$ cat src/rtl/phase_sequencer.sv
// phase_sequencer: multi-cycle control FSM for the MIPS core.
// Issues single-cycle enables to the IR, register file and PC, and handshakes
// with the memory port for instruction fetch and load/store access.
// Optional build macro PHASE_SEQ_TIMEOUT_EN adds a memory-ack watchdog that
// halts the sequencer and raises a sticky err flag. Without the macro, the
// sequencer waits for mem_ack indefinitely and err is tied low.
module phase_sequencer #(
    parameter int CNT_W       = 16,
    parameter int MEM_TIMEOUT = 255
) (
    input  logic             clk,
    input  logic             rst_n,
    input  logic             start,
    input  logic             halt_req,
    input  logic             stall,
    input  logic             is_mem,
    input  logic             mem_ack,
    output logic             mem_req,
    output logic             ifetch,
    output logic             ir_en,
    output logic             reg_en,
    output logic             pc_en,
    output logic             busy,
    output logic             err,
    output logic [2:0]       phase,
    output logic [CNT_W-1:0] instr_count
);

    typedef enum logic [2:0] {
        IDLE   = 3'd0,
        FETCH  = 3'd1,
        DECODE = 3'd2,
        DMEM   = 3'd3,
        WB     = 3'd4,
        PCUPD  = 3'd5,
        HALTED = 3'd6
    } state_t;

    state_t state;
    state_t next_state;
    logic   count_inc;
    logic   timeout_hit;

    // Reject out-of-range timeout values at elaboration time.
    if (MEM_TIMEOUT < 1 || MEM_TIMEOUT > 65535) begin : g_bad_timeout
        $error("phase_sequencer: MEM_TIMEOUT must be in 1..65535");
    end

    // State register; reset abandons any in-flight transaction.
    always_ff @(posedge clk or negedge rst_n) begin
        if (!rst_n) begin
            state <= IDLE;
        end else begin
            state <= next_state;
        end
    end

    // Next-state and enable decode. Stall freezes only the non-memory states,
    // so an in-flight memory access always completes.
    always_comb begin
        next_state = state;
        mem_req    = 1'b0;
        ifetch     = 1'b0;
        ir_en      = 1'b0;
        reg_en     = 1'b0;
        pc_en      = 1'b0;
        count_inc  = 1'b0;
        case (state)
            IDLE: begin
                if (start) next_state = FETCH;
            end
            FETCH: begin
                mem_req = 1'b1;
                ifetch  = 1'b1;
                if (mem_ack) begin
                    ir_en      = 1'b1;
                    next_state = DECODE;
                end else if (timeout_hit) begin
                    next_state = HALTED;
                end
            end
            DECODE: begin
                if (!stall) next_state = is_mem ? DMEM : WB;
            end
            DMEM: begin
                mem_req = 1'b1;
                if (mem_ack) begin
                    next_state = WB;
                end else if (timeout_hit) begin
                    next_state = HALTED;
                end
            end
            WB: begin
                if (!stall) begin
                    reg_en     = 1'b1;
                    next_state = PCUPD;
                end
            end
            PCUPD: begin
                if (!stall) begin
                    pc_en      = 1'b1;
                    count_inc  = 1'b1;
                    next_state = halt_req ? HALTED : FETCH;
                end
            end
            HALTED: begin
                if (start) next_state = FETCH;
            end
            default: next_state = IDLE;
        endcase
    end

    // Retired-instruction counter; wraps naturally at 2^CNT_W.
    always_ff @(posedge clk or negedge rst_n) begin
        if (!rst_n) begin
            instr_count <= '0;
        end else if (count_inc) begin
            instr_count <= instr_count + 1'b1;
        end
    end

    assign phase = state;
    assign busy  = (state != IDLE) && (state != HALTED);

`ifdef PHASE_SEQ_TIMEOUT_EN
    localparam logic [15:0] WAIT_LAST = 16'(MEM_TIMEOUT - 1);

    logic [15:0] wait_cnt;
    logic        err_q;

    assign timeout_hit = ((state == FETCH) || (state == DMEM)) && !mem_ack
                         && (wait_cnt == WAIT_LAST);

    // Wait counter restarts on every state change and counts unacked cycles.
    always_ff @(posedge clk or negedge rst_n) begin
        if (!rst_n) begin
            wait_cnt <= '0;
        end else if (next_state != state) begin
            wait_cnt <= '0;
        end else if (((state == FETCH) || (state == DMEM)) && !mem_ack) begin
            wait_cnt <= wait_cnt + 16'd1;
        end
    end

    // Sticky timeout flag, cleared when execution is restarted from HALTED.
    always_ff @(posedge clk or negedge rst_n) begin
        if (!rst_n) begin
            err_q <= 1'b0;
        end else if (timeout_hit) begin
            err_q <= 1'b1;
        end else if ((state == HALTED) && start) begin
            err_q <= 1'b0;
        end
    end

    assign err = err_q;
`else
    assign timeout_hit = 1'b0;
    assign err         = 1'b0;
`endif

endmodule
$ cat config.mk
export PLATFORM = asap7
export DESIGN_NAME = phase_sequencer
export DESIGN_NICKNAME = d
export VERILOG_FILES = /design/src/rtl/phase_sequencer.sv
export SDC_FILE = /design/constraint.sdc
export NUM_CORES = 1
export LEC_CHECK = 0
export BUFFER_PORTS_ARGS = -buffer_cell BUFx2_ASAP7_75t_R
export CELL_PAD_IN_SITES_DETAIL_PLACEMENT = 1
export CELL_PAD_IN_SITES_GLOBAL_PLACEMENT = 1
export CORE_UTILIZATION = 33
export CORNER = BC
export DETAILED_ROUTE_END_ITERATION = 8
export PLACE_DENSITY = 0.75
export SYNTH_ARGS = -nofsm -noshare
export SYNTH_HDL_FRONTEND = slang
export SYNTH_SLANG_ARGS = --single-unit
$ cat constraint.sdc
# times in ps, capacitances in fF
create_clock -name clk -period 240 [get_ports clk]
set_clock_uncertainty 20 [all_clocks]
set_input_delay 24 -clock clk [delete_from_list [all_inputs] [get_ports clk]]
set_output_delay 24 -clock clk [all_outputs]
set_load 2 [all_outputs]
== Word level (Yosys, flattened, before mapping) ==
Index checks and enable logic that the tools add are counted.
Storage, ports and cells
  bits in latches: 0
  memories kept: 0
  register bits: 19
  memory bits (writable): 0
  logic and storage cells: 38
  output and inout port bits: 26
  memory bits (read-only): 0
Operators by class
  shifts and indexed selects: 0
  multipliers: 0
  reductions and logical operators: 6
  div/mod/pow operators: 0
  $add $sub $neg: 1
  bitwise operators: 0
  equality and inequality tests: 13
  multiplexer cells: 16
  $lt $le $gt $ge: 0
Operator list (count)
  2-to-1 mux 3 bit: 8
  case mux 3 bit (6 select lines): 1
  adder 16 x 1 -> 16 bit, second input constant: 1
  inequality test 2 bit, second input constant: 5
  == test 3 bit, second input constant: 3
  2-to-1 mux 1 bit: 7
  == test 3 x 2 -> 1 bit, second input constant: 2
  AND reduction 6 bit: 1
  OR reduction 2 bit: 2
  == test 3 x 1 -> 1 bit, second input constant: 1
  logical NOT 3 bit: 1
  inequality test 3 bit, second input constant: 1
  nonzero test 3 bit: 1
  inequality test 2 x 1 -> 1 bit, second input constant: 1
  logical AND 1 bit: 1

== Depth between registers and ports, before layout ==
  depth after elaboration: 4
  mapped depth: 5

== Least setup slack after synthesis ==
Ideal clock, no wire load.
  path type: reg2reg
  from: register state[1], in the netlist phase[1]
  to: register instr_count[15]
  library setup time: 15.3 ps
  cell stages (with the launch flop): 6
  arrival time: 177.0 ps
  setup slack: 27.6 ps
  buffers on the path: 0
  data required time: 204.7 ps
  cell sequence: DFFASRHQNx1 -> INVx4 -> OR5x1 -> OR5x1 -> OR3x1 -> XNOR2x1
Between the ends
  longest elaborated chain between the ends: 2
RTL lines
  start: declaration: line 39  | state_t state;
  start signal: assignment: line 54  | state <= next_state;
  == test 3 bit: line 68  | case (state)
  2-to-1 mux 1 bit: line 68
  end signal: assignment: line 118  | instr_count <= instr_count + 1'b1;
  end: declaration: line 26  | output logic [CNT_W-1:0] instr_count
No other way between the ends.
A chain may end at the register's enable or synchronous reset.

== Final worst setup path ==
  from: register state[1], in the netlist phase[1]
  to: register instr_count[7]
Same word-level chain as after synthesis.

==> metrics.txt <==
run status=complete, no violations; initial DRC count=10; share of cells above drive strength 1=43.68%; syn avg cell area=0.1390 sq um; Setup CP Type=register to register; max_cap viols=0; Seq cells post-synth=19; Post-DRT Antenna Nets=0; FF-to-FF End=instr_count[7]$_DFFE_PN0P_; Final Max Tran Viols=0; core footprint=47.39 sq um; setup ws final=23.50 ps; clock sink count=19; final number of setup-violating endpoints=0; H-tree depth=1; number of global-route vias before repair=1224; WHS Path Cells=3; Overflow after GRT=0; FP Rows=25; Worst EP required=244 ps; die width=9.050 um; WL M2=116 um; # port buffers=31; root buffer cell=BUFx2; reg2reg path depth=5; commonest non-fill, non-tap cell in the layout=BUFx2; Gate Count Post-Synth=118; pre-CTS setup slack=25.01 ps; Worst Hold Class=input pin to register; cts bufs inserted=3; worst-skew pair later-pin latency=34 ps; diode count=0; overall die height=9.050 um; setup TNS=0 ps; flop2flop setup slack=24 ps; worst reg2reg startpoint=phase[1]$_DFFE_PN0P_; Final Hold Viols=0; maximum vdd drop=3737 uV; Core Util, Final=45.60%; leakage power=10.82 nW; final total power=0.0006066 W; Routed Wire Length=335 um; Initial Util=34.61%; clk buf depth=2; post-CTS resize count=0; synthesized area=16.40 sq um; largest net degree at the start of global routing=20; worst hold start=stall; Worst Tran Pin Value=60.96 ps; Final nets=182; Via Count=1178; worst-path maximum fanout=13; M3 routed WL=169 um; relative slew slack=80.95%; placed insts=216; RePlAce Congestion=0.5121; Non-Filler Instances=224; TritonCTS clock tree=done; crit start category=register; Seq/Total Area, Yosys=43.91%; ranking of synthesized cells by area=DFFASRHQNx1 44%, XNOR2x2 9.8%, INVx1 5.9%; post-layout min period=216.5 ps; Worst setup EP type=register; Worst Hold End=phase[1]$_DFFE_PN0P_; Worst-path clk slew=25 ps; largest area contributor in the netlist=DFFASRHQNx1; die area=81.90 sq um; top cell type's share of synthesized area=43.91%; Tot GR Track Use=5.387%; HPWL after detailed placement=269.7 um; setup bufs post-CTS=0; DR WL M4=38 um; first-pass GRT wire length=553 um; Final period util=90.21%; TritonRoute pass-1 iters=2; # DRC=0; RSZ-0062 raised after global routing=false; Ys Warns=1; synth unique cells=25; Arr. time, crit path=220 ps; area added between synthesis and finish=31.74%; IO Count=33; most frequent cells in the layout=38 x BUFx2, 22 x INVx1, 19 x DFFASRHQNx1, 19 x TIEHIx1, 10 x XNOR2x2; vias per inst=5.259; Power Dens Cells=28070 nW/um^2; WL/cell=1.496 um; Max Fclk=4.619 GHz
==> where the power goes <==
part           switching, W  leakage (nW)  total [W]  internal, W
combinational      0.000154          8.24   0.000332     0.000178
sequential        0.0000401          2.22   0.000192     0.000152
clock             0.0000376         0.359  0.0000826    0.0000451
total              0.000231          10.8   0.000607     0.000375
==> state kept, by name, summed over array words and instances (netlist names) <==
name and count:
instr_count 16, phase 3
==> through the flow <==
stage	hold WS, ps	cell area, sq um
4_1_cts	4.405	21.61
3_5_place_dp	13.18	20.86
6_report	5.087	21.61
5_1_grt	4.562	21.61
3_3_place_gp	12.66	20.86
2_1_floorplan	-12.90	17.19
==> final cells by class <==
cell class | count | area, sq um
tie cells | 20 | 0.8748
multi-input cells | 69 | 7.698
fillers | 328 | 25.78
repair buffers | 38 | 2.814
inverters | 24 | 1.108
clock buffers | 4 | 0.4520
flip-flops and latches | 19 | 7.203
well taps | 50 | 1.458
==> worst max-delay path, stage by stage, from the launching register on <==
cell,delay [ps]
DFFASRHQNx1,53
BUFx3,26
AND5x1,38
NAND2x1,17
OR4x1,30
XNOR2x2,21
==> cell families (layout without fill, tap and decap cells) <==
kind of cell | count (synthesis) | in the layout | synth area share, %
other cells | 2 | 20 | 0.5333
flops | 19 | 19 | 43.91
xor+xnor | 13 | 13 | 12.98
simple gates | 34 | 34 | 18.84
compound gates | 22 | 22 | 15.11
buf+inv | 28 | 66 | 8.622
==> repair_timing <==
action,in CTS,in global routing
hold endpoints to repair,20,0
hold buffers,4,0
setup endpoints to repair,0,0
==> worst max-delay path by stage <==
stage | from | to
floorplan | phase[1]$_DFFE_PN0P_ | instr_count[15]$_DFFE_PN0P_
global placement | phase[1]$_DFFE_PN0P_ | instr_count[7]$_DFFE_PN0P_
detailed placement | phase[1]$_DFFE_PN0P_ | instr_count[7]$_DFFE_PN0P_
CTS | phase[1]$_DFFE_PN0P_ | instr_count[7]$_DFFE_PN0P_
global route | phase[1]$_DFFE_PN0P_ | instr_count[7]$_DFFE_PN0P_
finish | phase[1]$_DFFE_PN0P_ | instr_count[7]$_DFFE_PN0P_
==> metal layers <==
metal  track usage, %  vias up  part of all wire [%]
M1                  -      466                     -
M2              10.38      644                    35
M3              11.60       55                    50
M4              2.430       13                    11
M5              1.786        0                   3.3
M6                  0        0                     0
M7                  0        -                     0
==> Yosys cell counts, drive strengths merged <==
library cell and instances:
AND2 7, AO221 1, AO31 1, XNOR2 13, INV 24, OR5 2, AND5 1, NAND2 5
NOR2 4, OA211 6, TIEHI 1, AND3 3, OA21 6, AO21 5, OR3 8, TIELO 1
DFFASRHQN 19, OAI21 3, OR2 2, BUF 4, OR4 2
(Power assumes the default switching activity.)
